`src/rtl/elevator_pkg.sv`:
```
// Shared types and helpers for the 8-floor elevator controller.
package elevator_pkg;

  localparam int NUM_FLOORS = 8;
  localparam int FLOOR_W    = 3;
  localparam int TIMER_W    = 32;

  localparam logic DIR_UP   = 1'b1;
  localparam logic DIR_DOWN = 1'b0;

  typedef enum logic [1:0] {
    ST_IDLE      = 2'd0,
    ST_MOVE_UP   = 2'd1,
    ST_MOVE_DOWN = 2'd2,
    ST_DOOR_OPEN = 2'd3
  } state_e;

  // Collective scheduling: keep going the preferred way while work remains there.
  function automatic state_e pick_dir(input logic dir_pref, input logic above, input logic below);
    state_e result;
    result = ST_IDLE;
    if (dir_pref == DIR_UP) begin
      if (above)      result = ST_MOVE_UP;
      else if (below) result = ST_MOVE_DOWN;
    end else begin
      if (below)      result = ST_MOVE_DOWN;
      else if (above) result = ST_MOVE_UP;
    end
    return result;
  endfunction

endpackage

```
`src/rtl/elevator_call_register.sv`:
```
// Latches floor calls, merges them with live pulses and clears the floor being served.
module elevator_call_register
  import elevator_pkg::*;
(
  input  logic                  clk,
  input  logic                  reset_n,
  input  logic [NUM_FLOORS-1:0] call_req_i,
  input  logic [FLOOR_W-1:0]    floor_i,
  input  logic                  serve_i,
  input  logic [FLOOR_W-1:0]    serve_floor_i,
  output logic [NUM_FLOORS-1:0] req_o,
  output logic [NUM_FLOORS-1:0] pending_o,
  output logic                  above_o,
  output logic                  below_o,
  output logic                  here_o
);

  logic [NUM_FLOORS-1:0] pending_q;
  logic [NUM_FLOORS-1:0] pending_d;
  logic [NUM_FLOORS-1:0] req;
  logic [NUM_FLOORS-1:0] serve_mask;
  logic [NUM_FLOORS-1:0] above_bits;
  logic [NUM_FLOORS-1:0] below_bits;

  assign req = pending_q | call_req_i;

  genvar gi;
  generate
    for (gi = 0; gi < NUM_FLOORS; gi++) begin : g_floor
      assign serve_mask[gi] = serve_i && (serve_floor_i == FLOOR_W'(gi));
      assign above_bits[gi] = req[gi] && (FLOOR_W'(gi) > floor_i);
      assign below_bits[gi] = req[gi] && (FLOOR_W'(gi) < floor_i);
    end
  endgenerate

  assign pending_d = req & ~serve_mask;

  always_ff @(posedge clk or negedge reset_n) begin
    if (!reset_n) begin
      pending_q <= '0;
    end else begin
      pending_q <= pending_d;
    end
  end

  assign req_o     = req;
  assign pending_o = pending_q;
  assign above_o   = |above_bits;
  assign below_o   = |below_bits;
  assign here_o    = req[floor_i];

endmodule

```
`src/rtl/elevator_controller.sv`:
```
// Elevator car sequencer: SCAN scheduling, travel/door timing, overload hold.
module elevator_controller
  import elevator_pkg::*;
#(
  parameter int unsigned TRAVEL_CYCLES = 50_000_000,
  parameter int unsigned DOOR_CYCLES   = 150_000_000
) (
  input  logic                  clk,
  input  logic                  reset_n,
  input  logic [NUM_FLOORS-1:0] call_req,
  input  logic                  overload,
  output logic [FLOOR_W-1:0]    floor,
  output logic                  door_open,
  output logic                  moving_up,
  output logic                  moving_down,
  output logic [NUM_FLOORS-1:0] pending
);

  localparam logic [TIMER_W-1:0] TRAVEL_LAST = TIMER_W'(TRAVEL_CYCLES - 1);
  localparam logic [TIMER_W-1:0] DOOR_LAST   = TIMER_W'(DOOR_CYCLES - 1);

  state_e               state_q, state_d;
  logic [FLOOR_W-1:0]   floor_q, floor_d;
  logic [TIMER_W-1:0]   timer_q, timer_d;
  logic                 dir_q, dir_d;
  logic                 door_open_q, moving_up_q, moving_down_q;

  logic [NUM_FLOORS-1:0] req;
  logic                  above, below, here;
  logic                  serve;
  logic [FLOOR_W-1:0]    serve_floor;
  logic [FLOOR_W-1:0]    next_floor;
  state_e                choice;

  elevator_call_register u_calls (
    .clk           (clk),
    .reset_n       (reset_n),
    .call_req_i    (call_req),
    .floor_i       (floor_q),
    .serve_i       (serve),
    .serve_floor_i (serve_floor),
    .req_o         (req),
    .pending_o     (pending),
    .above_o       (above),
    .below_o       (below),
    .here_o        (here)
  );

  assign choice     = pick_dir(dir_q, above, below);
  assign next_floor = (state_q == ST_MOVE_UP) ? floor_q + FLOOR_W'(1) : floor_q - FLOOR_W'(1);

  always_comb begin
    state_d     = state_q;
    floor_d     = floor_q;
    timer_d     = timer_q;
    dir_d       = dir_q;
    serve       = 1'b0;
    serve_floor = floor_q;
    case (state_q)
      ST_IDLE: begin
        timer_d = '0;
        if (here) begin
          state_d = ST_DOOR_OPEN;
          serve   = 1'b1;
        end else begin
          state_d = choice;
          if (choice == ST_MOVE_UP)   dir_d = DIR_UP;
          if (choice == ST_MOVE_DOWN) dir_d = DIR_DOWN;
        end
      end
      ST_MOVE_UP, ST_MOVE_DOWN: begin
        if (timer_q == TRAVEL_LAST) begin
          floor_d = next_floor;
          timer_d = '0;
          // Live pulses count here, so a call arriving on the arrival cycle still stops the car.
          if (req[next_floor]) begin
            state_d     = ST_DOOR_OPEN;
            serve       = 1'b1;
            serve_floor = next_floor;
          end
        end else begin
          timer_d = timer_q + TIMER_W'(1);
        end
      end
      ST_DOOR_OPEN: begin
        serve = 1'b1;
        if (call_req[floor_q]) begin
          timer_d = '0;
        end else if (timer_q == DOOR_LAST) begin
          if (!overload) begin
            state_d = choice;
            timer_d = '0;
            if (choice == ST_MOVE_UP)   dir_d = DIR_UP;
            if (choice == ST_MOVE_DOWN) dir_d = DIR_DOWN;
          end
        end else begin
          timer_d = timer_q + TIMER_W'(1);
        end
      end
      default: begin
        state_d = ST_IDLE;
        timer_d = '0;
      end
    endcase
  end

  always_ff @(posedge clk or negedge reset_n) begin
    if (!reset_n) begin
      state_q       <= ST_IDLE;
      floor_q       <= '0;
      timer_q       <= '0;
      dir_q         <= DIR_UP;
      door_open_q   <= 1'b0;
      moving_up_q   <= 1'b0;
      moving_down_q <= 1'b0;
    end else begin
      state_q       <= state_d;
      floor_q       <= floor_d;
      timer_q       <= timer_d;
      dir_q         <= dir_d;
      door_open_q   <= (state_d == ST_DOOR_OPEN);
      moving_up_q   <= (state_d == ST_MOVE_UP);
      moving_down_q <= (state_d == ST_MOVE_DOWN);
    end
  end

  assign floor       = floor_q;
  assign door_open   = door_open_q;
  assign moving_up   = moving_up_q;
  assign moving_down = moving_down_q;

endmodule

```
`config.mk`:
```
export PLATFORM = ihp-sg13g2
export DESIGN_NAME = elevator_controller
export DESIGN_NICKNAME = d
export VERILOG_FILES = /design/src/rtl/elevator_pkg.sv /design/src/rtl/elevator_call_register.sv /design/src/rtl/elevator_controller.sv
export SDC_FILE = /design/constraint.sdc
export NUM_CORES = 1
export LEC_CHECK = 0
export BUFFER_PORTS_ARGS = -buffer_cell sg13g2_buf_1
export CAP_MARGIN = 20
export CORE_ASPECT_RATIO = 1.1
export CORE_MARGIN = 20
export CORE_UTILIZATION = 44
export DETAILED_ROUTE_END_ITERATION = 7
export GPL_TIMING_DRIVEN = 1
export SLEW_MARGIN = 10
export SYNTH_ARGS = -nofsm -noshare
export SYNTH_HDL_FRONTEND = slang
export SYNTH_HIERARCHICAL = 1
export SYNTH_SLANG_ARGS = --single-unit
```
`constraint.sdc`:
```
create_clock -name clk -period 2.2 [get_ports clk]
set_clock_uncertainty 0.05 [all_clocks]
set_input_delay 0.44 -clock clk [delete_from_list [all_inputs] [get_ports clk]]
set_output_delay 0.44 -clock clk [all_outputs]
set_load 0.02 [all_outputs]
```
After elaboration in Yosys (flattened, before gate mapping):

Cells that the tools add are included.

* add/sub/neg operators: 3
* $mul: 0
* div/mod/pow operators: 0
* $lt $le $gt $ge: 16
* equality and inequality tests: 22
* shifts and indexed selects: 0
* muxes and demuxes: 38
* bitwise operators: 3
* reduce and logical (&&, ||, !) cells: 30

Operator list (count)
* $mux 32: 4
* $pmux 32 s3: 1
* $add 32x1->32 const B: 1
* $eq 32x26->1 const B: 1
* $eq 32x28->1 const B: 1
* $logic_and 1x1->1: 22
* $mux 2: 10
* $reduce_or 7->1: 2
* $mux 1: 13
* $eq 3x3->1 const B: 4
* $gt 3x3->1 const A: 4
* $mux 3: 4
* $eq 2x2->1 const B: 5
* $bmux 1 s3: 3
* $lt 3x3->1 const A: 3
* $and 8x8->8: 1
* $lt 3x4->1 const B: 2
* $ne 2x2->1 const B: 4
* $not 8->8: 1
* $or 8x8->8: 1
* $eq 2x1->1 const B: 3
* $eq 3x2->1 const B: 2
* $gt 2x3->1 const A: 2
* $lt 1x3->1 const A: 2
* 15 further kinds: 16

* bits in registers: 49
* latch bits: 0
* RAM bits: 0
* bits in read-only memories: 0
* bits of input ports: 11
* output and inout port bits: 14
* word-level logic and storage cells: 120
* memories kept: 0

Depth between registers and ports, before layout:

Gate-level depths: netlist of run 1.

* depth in word-level cells: 13
* mapped depth: 10
* gate-level depth less buffers: 10

Modules after synthesis:

Netlist of run 1, hierarchy kept.

By module, submodules not included
* elevator_controller: instances 1, cells each 291, area an instance 4505.1 µm², sequential area each 2008.5 µm²
* elevator_call_register: instances 1, cells each 65, area an instance 952.6 µm², sequential area each 391.9 µm²

Worst setup path before layout of run 1:

Ideal clock, no wire load.

* kind: flip-flop to flip-flop
* start point: reg timer_q[0]
* end point: reg u_calls.pending_q[2] (netlist: u_calls/pending_o[2])
* setup time: 0.128 ns
* arrival time: 1.481 ns
* data required time: 2.022 ns
* setup slack: 0.541 ns
* stages on the path, launching flop included: 9
* path buffers: 0
* clock period less this slack: 1.659 ns
* cells stage by stage: dfrbpq_1 > nand4_1 > nor3_1 > and3_1 > nand3_1 > nor2_1 > xor2_1 > nor2b_1 > a21oi_1

* cells in the longest elaborated chain, start to end: 7
* elaborated cells on any way between the ends: 9
* classes of those cells: eq/ne: 2; mux: 4; bitwise: 2; reduce/logical: 1

RTL lines
* from (decl): RTL line elevator_controller.sv:24 `logic [TIMER_W-1:0] timer_q, timer_d;`
* from (signal assigned): RTL line elevator_controller.sv:119 `timer_q <= timer_d;`
* $eq 32x26->1: RTL line elevator_controller.sv:72 `if (timer_q == TRAVEL_LAST) begin`
* $mux 3: RTL line elevator_controller.sv:72
* $mux 3: RTL line elevator_controller.sv:59 `case (state_q)`
* named net serve_floor[1]: RTL line elevator_controller.sv:31 `logic [FLOOR_W-1:0] serve_floor;`
* $eq 3x2->1: RTL line elevator_call_register.sv:30 `assign serve_mask[gi] = serve_i && (serve_floor_i == FLOOR_W'(gi));`
* $logic_and 1x1->1: RTL line elevator_call_register.sv:30
* $not 8->8: RTL line elevator_call_register.sv:36 `assign pending_d = req & ~serve_mask;`
* $and 8x8->8: RTL line elevator_call_register.sv:36
* named net u_calls.pending_d[2]: RTL line elevator_call_register.sv:19 `logic [NUM_FLOORS-1:0] pending_d;`
* to (signal assigned): RTL line elevator_call_register.sv:42 `pending_q <= pending_d;`
* to (decl): RTL line elevator_call_register.sv:18 `logic [NUM_FLOORS-1:0] pending_q;`

The timed path passes the listed nets, and every way through them passes these cells.
A chain may end at the register's enable or synchronous reset.

Worst setup path after layout of run 1:

* start point: reg timer_q[0]
* end point: reg timer_q[28]

* cells in the longest elaborated chain, start to end: 4
* elaborated cells on any way between the ends: 8
* classes of those cells: add/sub: 1; eq/ne: 3; mux: 4

RTL lines
* $add 32x1->32 or $eq 32x28->1 (tied branches): RTL line elevator_controller.sv:82, elevator_controller.sv:97, elevator_controller.sv:89
* $mux 32: RTL line elevator_controller.sv:89 `end else if (timer_q == DOOR_LAST) begin`
* $mux 32: RTL line elevator_controller.sv:87 `if (call_req[floor_q]) begin`
* $pmux 32 s3: RTL line elevator_controller.sv:59

Several ways; a longest one is shown, not always the timed one.

==> results of run 1 <==
flip-flops by register name (all words and copies together), names as in the netlist:
register	count
timer_q	32
u_calls/pending_o	8
floor	3
state_q	2
dir_q	1
door_open	1
moving_down	1
moving_up	1
area by class of cell:
type                            count  area share (%)
Clock buffer                        9            2.22
Clock inverter                      7           0.648
Inverter                           23            2.13
Multi-Input combinational cell    275            48.5
Sequential cell                    49            40.8
Timing Repair Buffer               46            5.71
where the power goes:
group          switching, mW  internal [mW]  total, mW
clock network          0.200          0.160      0.361
logic                 0.0283         0.0129     0.0413
registers            0.00315           1.17       1.18
cells in the final DEF, fill, tap and decap left out, drive strengths merged, types with 3 or more instances in the layout:
cell    synthesis  layout
or3             5       5
mux2            8       8
and3            3       3
nand2b          6       6
nand3b          5       5
nor3            6       6
inv            23      30
xnor2          16      16
mux4            3       3
nor2b          15      15
dfrbpq         49      49
nand4           8       8
buf             9      55
nor4           10      10
a21oi          36      36
xor2            9       9
and4            4       4
a221oi          3       3
or2             6       6
and2            5       5
nor2           42      42
or4             3       3
nand3          17      17
nand2          27      27
o21ai          35      35
layer usage:
metal	track usage (%)	up-vias
Metal1	-	1381
Metal2	16.9	1170
Metal3	9.26	78
Metal4	0	0
Metal5	0	-
cell families (layout without fill, tap and decap cells):
kind of cell | count (synthesis) | count (layout)
and+or+nand+nor | 162 | 162
AOI/OAI and AO/OA | 77 | 77
DFF | 49 | 49
buffers and inverters | 32 | 85
xor gates and xnor gates | 25 | 25
muxes | 11 | 11
final timing paths:
path	start	end	slack, ns	cells past startpoint
worst min register to register	timer_q[3]$_DFFE_PN0P_	timer_q[3]$_DFFE_PN0P_	0.28	2
worst max-delay path	timer_q[0]$_DFFE_PN0P_	timer_q[28]$_DFFE_PN0P_	0.28	7
max in group asynchronous	reset_n	timer_q[14]$_DFFE_PN0P_	1.13	3
min in group asynchronous	reset_n	timer_q[6]$_DFFE_PN0P_	0.51	1
worst min-delay path	timer_q[3]$_DFFE_PN0P_	timer_q[3]$_DFFE_PN0P_	0.28	2
worst max register to register	timer_q[0]$_DFFE_PN0P_	timer_q[28]$_DFFE_PN0P_	0.28	7
worst register-to-register path, stage by stage, from the launching register on:
cell and delay [ns]:
dfrbpq_1 0.25, nand4_1 0.16, buf_1 0.15, nor4_2 0.29, and4_1 0.34, nand3b_1 0.29, or3_1 0.20, a21oi_1 0.08
metrics by stage:
step	total power, mW	utilization (%)	std cells	hold WS [ns]	cell area [um2]
3_3_place_gp	1.24	47.7	393	0.253	5710
3_5_place_dp	1.24	47.7	393	0.261	5710
2_1_floorplan	1.21	-	356	0.240	5460
4_1_cts	1.59	49.1	409	0.276	5880
6_report	1.58	49.1	409	0.276	5880
5_1_grt	1.63	49.1	409	0.296	5880
==> results.json, run 1 <==
{
  "n_tap_cell": 0,
  "worst_pin_slew_ns": 0.442,
  "drv_fanout": 0,
  "cp-start-kind": "flip-flop",
  "synth.most_common_cell": "dfrbpq_1",
  "fin_setup_tns_ns": 0,
  "numCtsBuffers": 9,
  "clock.fmax_ghz": 0.520,
  "post-cts-setup-buffers": 0,
  "clock_tree.buffer_depth": 2,
  "synth_cell_types": 31,
  "drtAntennaViolNets": 0,
  "drt-wirelength-per-cell_um": 24.6,
  "syn_to_final_growth_pct": 7.71,
  "synthTopCellsByCount": "dfrbpq_1, nor2_1, a21oi_1",
  "via_per_inst": 6.43,
  "yosys.area_share.simple_pct": 27.5,
  "grt_pass1_vias": 2640,
  "cts_hold_buf": 0,
  "gp_congestion": 0.500,
  "io_pins": 25,
  "die_w_um": 146,
  "rows": 30,
  "crit_required_ns": 2.25,
  "synth_fp_nets": 367,
  "htreeDepth": 3,
  "powerDensity_nw_per_um2": 269,
  "totalWireLength_um": 10000,
  "seq_area_frac_synth_pct": 44.0,
  "maxCapViolations": 0,
  "setup_viol": 0,
  "drive_gt1_share_pct": 3.67,
  "hold_violations": 0,
  "syn_area_per_cell_um2": 15.3,
  "critPathBufInv": 1,
  "drc_errors": 0,
  "synth_top_flop_cell": "dfrbpq_1",
  "drv_slew": 0,
  "maxSlewHeadroom_pct": 82.4,
  "min_period_ns": 1.92,
  "p_leak_nw": 400,
  "end_kind": "flip-flop",
  "dr.pass1.iters": 4,
  "grt_overflow_total": 0,
  "slowest_stage": "and4_1",
  "critical_path.top_delay_family": "simple AND/OR/NAND/NOR gates",
  "hpwlAfterDp_um": 7860,
  "grt_first_pass_wirelength_um": 16400,
  "dp_slack_ns": 0.230,
  "final-seq-area_um2": 2400,
  "yosysTopAreaCell": "dfrbpq_1",
  "ir_drop_mv": 2.06,
  "synth_compound_area_share_pct": 13.3,
  "dr_total_vias": 2629,
  "port_buffers": 24,
  "dieArea_um2": 22900,
  "rsz0062_at_grt": "false",
  "clock_sinks": 49,
  "synth_comb_area_leader": "simple AND/OR/NAND/NOR gates",
  "initialDrtViolationCount": 185,
  "nFillCells": 713,
  "finalCritPeriodShare_pct": 87.5,
  "netlist.area_leader.share_pct": 44.0,
  "grt_usage_pct": 6.28,
  "synthTopCellsByArea": "dfrbpq_1, a21oi_1, o21ai_1",
  "syn-cell-area_um2": 5460,
  "max_stage_delay_ns": 0.34,
  "start_util_pct": 45.6,
  "fin_nets": 415,
  "layout_setup_ws_ns": 0.276,
  "wl_metal3_um": 4160,
  "arrival_ns": 1.98,
  "highest_layer": "Metal4",
  "clock_latency_ns": 0.23,
  "wl_metal2_um": 5310,
  "ys_warn_count": 4,
  "clk_pin_slew_ns": 0.05,
  "ys_ff_latch": 49,
  "synth_cells": 356,
  "core-area_um2": 12000,
  "ctsRootBufferMaster": "buf_4",
  "synth_xor_area_share_pct": 6.65,
  "cts-resized-gates": 0,
  "cts_tree": "built",
  "multi_input_comb_area_um2": 2850,
  "cp_cell_sequence": "nand4_1 -> buf_1 -> nor4_2 -> and4_1 -> nand3b_1 -> or3_1 -> a21oi_1",
  "muxShareOfSynthArea_pct": 4.75,
  "num_antenna_cells": 0,
  "grt_max_degree": 9,
  "crit_type": "flip-flop to flip-flop",
  "antenna_found_initial": 0,
  "path_max_fanout": 7,
  "metal4WireLength_um": 568,
  "status": "finished, final reports clean",
  "hold_class": "flip-flop to flip-flop",
  "die_y_um": 157
}
No activity file was read; power rests on OpenSTA's default activity.
==> run 2: changes to the inputs <==
--- a/config.mk
+++ b/config.mk
@@ -5,6 +5,7 @@
 export SDC_FILE = /design/constraint.sdc
 export NUM_CORES = 1
 export LEC_CHECK = 0
+export ABC_CLOCK_PERIOD_IN_PS = 2200
 export BUFFER_PORTS_ARGS = -buffer_cell sg13g2_buf_1
 export CAP_MARGIN = 20
 export CORE_ASPECT_RATIO = 1.1
==> constraint.sdc (replaced) <==
create_clock -name clk -period 2.2 [get_ports clk]
set_clock_uncertainty 0.05 [all_clocks]
set_input_delay 0.11 -clock clk [delete_from_list [all_inputs] [get_ports clk]]
set_output_delay 0.11 -clock clk [all_outputs]
set_load 0.02 [all_outputs]
==> run 2 against run 1 <==
Compared with the run above: final cell count down 1.5%; largest cell class unchanged; clock power up 4%; design area fell by 0.62%; combinational power about the same; via count about the same; count of clock-buffer cells in the layout unchanged; hold slack got worse by 0.21 ns.
==> results.json, run 2 (same netlist as run 1, synthesis figures left out) <==
{
  "wl_metal2_um": 5520,
  "io_pins": 25,
  "rows": 30,
  "drc_errors": 0,
  "finalCritPeriodShare_pct": 89.0,
  "arrival_ns": 2.02,
  "nFillCells": 721,
  "cts_tree": "built",
  "r2r_setup_slack_ns": 0.24,
  "grt_max_degree": 9,
  "drt-wirelength-per-cell_um": 25.0,
  "htreeDepth": 3,
  "fin_setup_tns_ns": 0,
  "status": "finished, final reports clean",
  "slowest_stage": "nor4_1",
  "die_y_um": 157,
  "initialDrtViolationCount": 164,
  "core-area_um2": 12000,
  "cp_cell_sequence": "or4_1 -> nor4_1 -> nand3_1 -> nor2_1 -> nand2b_1 -> xnor2_1 -> nor2b_1 -> a21oi_1",
  "antenna_found_initial": 0,
  "clock_latency_ns": 0.24,
  "num_antenna_cells": 0,
  "worst_pin_slew_ns": 0.488,
  "metal4WireLength_um": 429,
  "largest_reg_flops": 32,
  "cp-start-kind": "flip-flop",
  "drive_gt1_share_pct": 3.97,
  "cts-resized-gates": 0,
  "syn_to_final_growth_pct": 7.05,
  "port_buffers": 24,
  "grt_overflow_total": 0,
  "numCtsBuffers": 9,
  "grt_first_pass_wirelength_um": 16000,
  "layout_common_cells": "dfrbpq_1, nor2_1, buf_1, a21oi_1, o21ai_1",
  "grt_pass1_vias": 2588,
  "dp_slack_ns": 0.260,
  "r2r_cells": 8,
  "hpwlAfterDp_um": 7790,
  "fin_nets": 409,
  "holdPathStages": 3,
  "via_per_inst": 6.53,
  "layout_commonest_cell": "dfrbpq_1",
  "maxCapViolations": 0,
  "clock_tree.buffer_depth": 2,
  "hold_violations": 0,
  "critPathLaunch": "timer_q[11]$_DFFE_PN0P_",
  "critPathBufInv": 0,
  "gp_congestion": 0.494,
  "dr.pass1.iters": 4,
  "clock.fmax_ghz": 0.511,
  "path_max_fanout": 5,
  "powerDensity_nw_per_um2": 272,
  "layout_setup_ws_ns": 0.243,
  "dieArea_um2": 22900,
  "final_area_um2": 5840,
  "setup_viol": 0,
  "drtAntennaViolNets": 0,
  "totalWireLength_um": 10100,
  "p_leak_nw": 400,
  "crit_required_ns": 2.27,
  "critical_path.top_delay_family": "simple AND/OR/NAND/NOR gates",
  "min_period_ns": 1.96,
  "dr_total_vias": 2631,
  "wl_metal3_um": 4140,
  "post-cts-setup-buffers": 0,
  "start_util_pct": 45.6,
  "largest-register": "timer_q",
  "holdCritStartpoint": "call_req[2]",
  "hold_class": "input port to flip-flop",
  "rsz0062_at_grt": "false",
  "cts_hold_buf": 0,
  "crit_type": "flip-flop to flip-flop",
  "r2r-start": "timer_q[11]$_DFFE_PN0P_",
  "drv_fanout": 0,
  "maxSlewHeadroom_pct": 80.6,
  "clk_pin_slew_ns": 0.05,
  "placed_cell_area_um2": 5670,
  "ctsRootBufferMaster": "buf_4",
  "clock_sinks": 49,
  "die_w_um": 146,
  "grt_usage_pct": 6.21,
  "ir_drop_mv": 2.69,
  "n_tap_cell": 0,
  "power_mw": 1.59,
  "drv_slew": 0,
  "worstSetupPathDepth": 8,
  "max_stage_delay_ns": 0.32,
  "end_kind": "flip-flop"
}
==> run 2: cell types whose count changed in the layout (fill, tap and decap cells not counted), sizes merged <==
| cell | before | now |
|---|---|---|
| buf | 55 | 49 |
==> run 2: through the flow <==
stage	std cells	utilization (%)	hold WS (ns)
2_1_floorplan	356	-	0.157
3_3_place_gp	387	47.4	0.264
3_5_place_dp	387	47.4	0.269
4_1_cts	403	48.8	0.0573
5_1_grt	403	48.8	0.0507
6_report	403	48.8	0.0695
==> run 2: per-layer routing <==
metal	share of wire [%]	vias to the layer above	global-route usage [%]
Metal3	41	74	8.94
Metal1	-	1371	-
Metal2	55	1186	17.0
Metal4	4.3	0	0
Metal5	0	-	0
==> run 2: final timing paths <==
check	to
max	u_calls/pending_o[1]$_DFF_PN0_
max reg2reg	u_calls/pending_o[1]$_DFF_PN0_
min	u_calls/pending_o[2]$_DFF_PN0_
max in group asynchronous	dir_q$_DFFE_PN1P_
min in group asynchronous	timer_q[14]$_DFFE_PN0P_
min reg2reg	timer_q[31]$_DFFE_PN0P_
==> run 2: cell type report <==
class / count / area [um2] / area share (%)
inverter: 23 / 125 / 2.14
clock inverter: 7 / 38.1 / 0.652
multi-input combinational: 275 / 2850 / 48.8
sequential: 49 / 2400 / 41.1
timing repair buffer: 40 / 299 / 5.12
clock buffer: 9 / 131 / 2.24
==> run 2: power by group <==
group,internal (mW),switching [mW]
Sequential,1.17,0.00300
Clock,0.160,0.213
Combinational,0.0127,0.0286
Total,1.35,0.245
==> run 2: worst register-to-register path, delay by kind of cell, from the launching register on <==
kind             cells  stage delay [ns]
AND/OR/NAND/NOR      6             1.27
flip-flops           1             0.22
XOR/XNOR             1             0.20
AO/OA/AOI/OAI        1             0.09
==> run 3: changes to the inputs <==
--- a/config.mk
+++ b/config.mk
@@ -5,7 +5,7 @@
 export SDC_FILE = /design/constraint.sdc
 export NUM_CORES = 1
 export LEC_CHECK = 0
-export ABC_CLOCK_PERIOD_IN_PS = 2200
+export ABC_CLOCK_PERIOD_IN_PS = 1880
 export BUFFER_PORTS_ARGS = -buffer_cell sg13g2_buf_1
 export CAP_MARGIN = 20
 export CORE_ASPECT_RATIO = 1.1
==> constraint.sdc (replaced) <==
create_clock -name clk -period 1.88 [get_ports clk]
set_clock_uncertainty 0.05 [all_clocks]
set_input_delay 0.094 -clock clk [delete_from_list [all_inputs] [get_ports clk]]
set_output_delay 0.094 -clock clk [all_outputs]
set_load 0.02 [all_outputs]
==> run 3 against run 2 <==
Compared with the run above: global-route usage increased by 0.15 points; die area unchanged; sequential share of layout area decreased by 1.4 points; first-iteration DRC count decreased by 37%; power increased by 17%; sequential cell count unchanged; highest routed layer unchanged.
==> results.json, run 3 (same netlist as run 1, synthesis figures left out) <==
{
  "status": "finished, final reports clean",
  "grt_first_pass_wirelength_um": 16400,
  "pwr-share-seq_pct": 73.8,
  "hold_class": "input port to flip-flop",
  "cp-start-kind": "flip-flop",
  "r2r-start": "state_q[0]$_DFF_PN0_",
  "holdCritStartpoint": "call_req[3]",
  "grt_overflow_total": 0,
  "dr.pass1.iters": 4,
  "pwr-share-clk_pct": 23.3,
  "end_kind": "flip-flop",
  "n_tap_cell": 0,
  "clk_pin_slew_ns": 0.05,
  "core-area_um2": 12000,
  "gp_congestion": 0.499,
  "port_buffers": 24,
  "maxSlewHeadroom_pct": 89.2,
  "numCtsBuffers": 9,
  "num_antenna_cells": 0,
  "die_y_um": 157,
  "rsz0062_at_grt": "true",
  "rows": 30,
  "powerDensity_nw_per_um2": 308,
  "cts_tree": "built",
  "fin_util_pct": 50.5,
  "critPathLaunch": "state_q[0]$_DFF_PN0_",
  "p_leak_nw": 392,
  "r2r_setup_slack_ns": 0.11,
  "ir_drop_mv": 2.96,
  "arrival_ns": 1.84,
  "syn_to_final_growth_pct": 10.8,
  "switching_share_pct": 15.3,
  "slowest_stage": "dfrbpq_1",
  "start_util_pct": 45.6,
  "dieArea_um2": 22900,
  "layout_commonest_cell": "buf_1",
  "grt_pass1_vias": 2631,
  "drtAntennaViolNets": 0,
  "fin_nets": 431,
  "dr_total_vias": 2702,
  "drc_errors": 0,
  "drive_gt1_share_pct": 5.41,
  "drv_slew": 0,
  "clock_tree.buffer_depth": 2,
  "ctsRootBufferMaster": "buf_4",
  "hpwlAfterDp_um": 8120,
  "crit_required_ns": 1.95,
  "max_stage_delay_ns": 0.24,
  "wl_metal3_um": 4230,
  "crit_type": "flip-flop to flip-flop",
  "p_switching_uw": 285,
  "r2r_cells": 9,
  "placed_cell_area_um2": 5840,
  "via_per_inst": 6.36,
  "power_mw": 1.86,
  "worst_pin_slew_ns": 0.270,
  "drt-wirelength-per-cell_um": 24.3,
  "initialDrtViolationCount": 103,
  "hold_violations": 0,
  "grt_usage_pct": 6.35,
  "highest_layer": "Metal4",
  "cp_cell_sequence": "nor2b_1 -> xnor2_1 -> buf_2 -> mux2_1 -> mux2_1 -> nand2b_1 -> xnor2_1 -> nor2b_2 -> a21oi_1",
  "totalWireLength_um": 10300,
  "min_period_ns": 1.77,
  "metal4WireLength_um": 346,
  "largest-register": "timer_q",
  "wl_metal2_um": 5740,
  "internal-power_mw": 1.58,
  "layout_common_cells": "buf_1, dfrbpq_1, nor2_1, a21oi_1, o21ai_1",
  "antenna_found_initial": 0,
  "finalCritPeriodShare_pct": 94.2,
  "grt_max_degree": 9,
  "clock.fmax_ghz": 0.565,
  "htreeDepth": 3,
  "r2r_end": "u_calls/pending_o[5]$_DFF_PN0_",
  "largest_reg_flops": 32,
  "drv_fanout": 0,
  "final_area_um2": 6050,
  "maxCapViolations": 0,
  "setup_viol": 0,
  "clock_latency_ns": 0.24,
  "worstSetupEndpoint": "u_calls/pending_o[5]$_DFF_PN0_",
  "io_pins": 25,
  "power_frac_comb_pct": 2.8,
  "path_max_fanout": 7,
  "die_w_um": 146,
  "cts_hold_buf": 0,
  "clock_sinks": 49
}
==> run 3: per-layer routing <==
layer / up-vias / GRT usage (%)
Metal1: 1414 / -
Metal2: 1235 / 17.5
Metal3: 53 / 9.10
Metal4: 0 / 0
Metal5: - / 0
==> run 3: area by class of cell <==
| cell class | count | area (um2) |
|---|---|---|
| fillers | 694 | 5930 |
| multi-input cells | 275 | 2870 |
| flip-flops and latches | 49 | 2400 |
| repair buffers | 62 | 481 |
| clock buffers | 9 | 131 |
| inverters | 23 | 125 |
| clock inverters | 7 | 38.1 |
==> run 3: worst max-delay path: cells and delay by family (launching register included) <==
kind | cells | cell delay, ns
simple gates | 3 | 0.52
flops | 1 | 0.24
compound gates | 1 | 0.07
buf+inv | 1 | 0.12
xor+xnor | 2 | 0.33
mux | 2 | 0.33
==> run 3: worst min-delay path by stage <==
stage / slack [ns] / to / cells past startpoint
after CTS: 0.03 / u_calls/pending_o[3]$_DFF_PN0_ / 3
after global routing: 0.05 / u_calls/pending_o[3]$_DFF_PN0_ / 3
after detailed placement: 0.26 / timer_q[31]$_DFFE_PN0P_ / 2
after floorplan: 0.14 / dir_q$_DFFE_PN1P_ / 0
after global placement: 0.26 / timer_q[3]$_DFFE_PN0P_ / 2
final: 0.05 / u_calls/pending_o[3]$_DFF_PN0_ / 3
==> run 3: power groups by stage <==
stage,Clock (mW),Combinational (mW),Sequential [mW]
global route,0.488,0.0588,1.37
floorplan,0,0.0184,1.40
CTS,0.449,0.0534,1.37
global placement,0,0.0527,1.40
detailed placement,0,0.0532,1.40
finish,0.434,0.0530,1.38
==> run 3: metrics by stage <==
step | setup slack [ns] | std cells | setup TNS, ns | hold WS [ns]
detailed placement | 0.121 | 407 | 0 | 0.264
global placement | 0.164 | 407 | 0 | 0.260
finish | 0.109 | 425 | 0 | 0.0487
CTS | 0.109 | 423 | 0 | 0.0350
floorplan | 0.221 | 356 | 0 | 0.141
global route | -0.0246 | 425 | -0.0273 | 0.0478
==> run 3: repair_timing <==
| item | in CTS | in global routing |
|---|---|---|
| gates resized for setup | 0 | 4 |
| setup buffers | 0 | 2 |
| setup endpoints to repair | 0 | 13 |
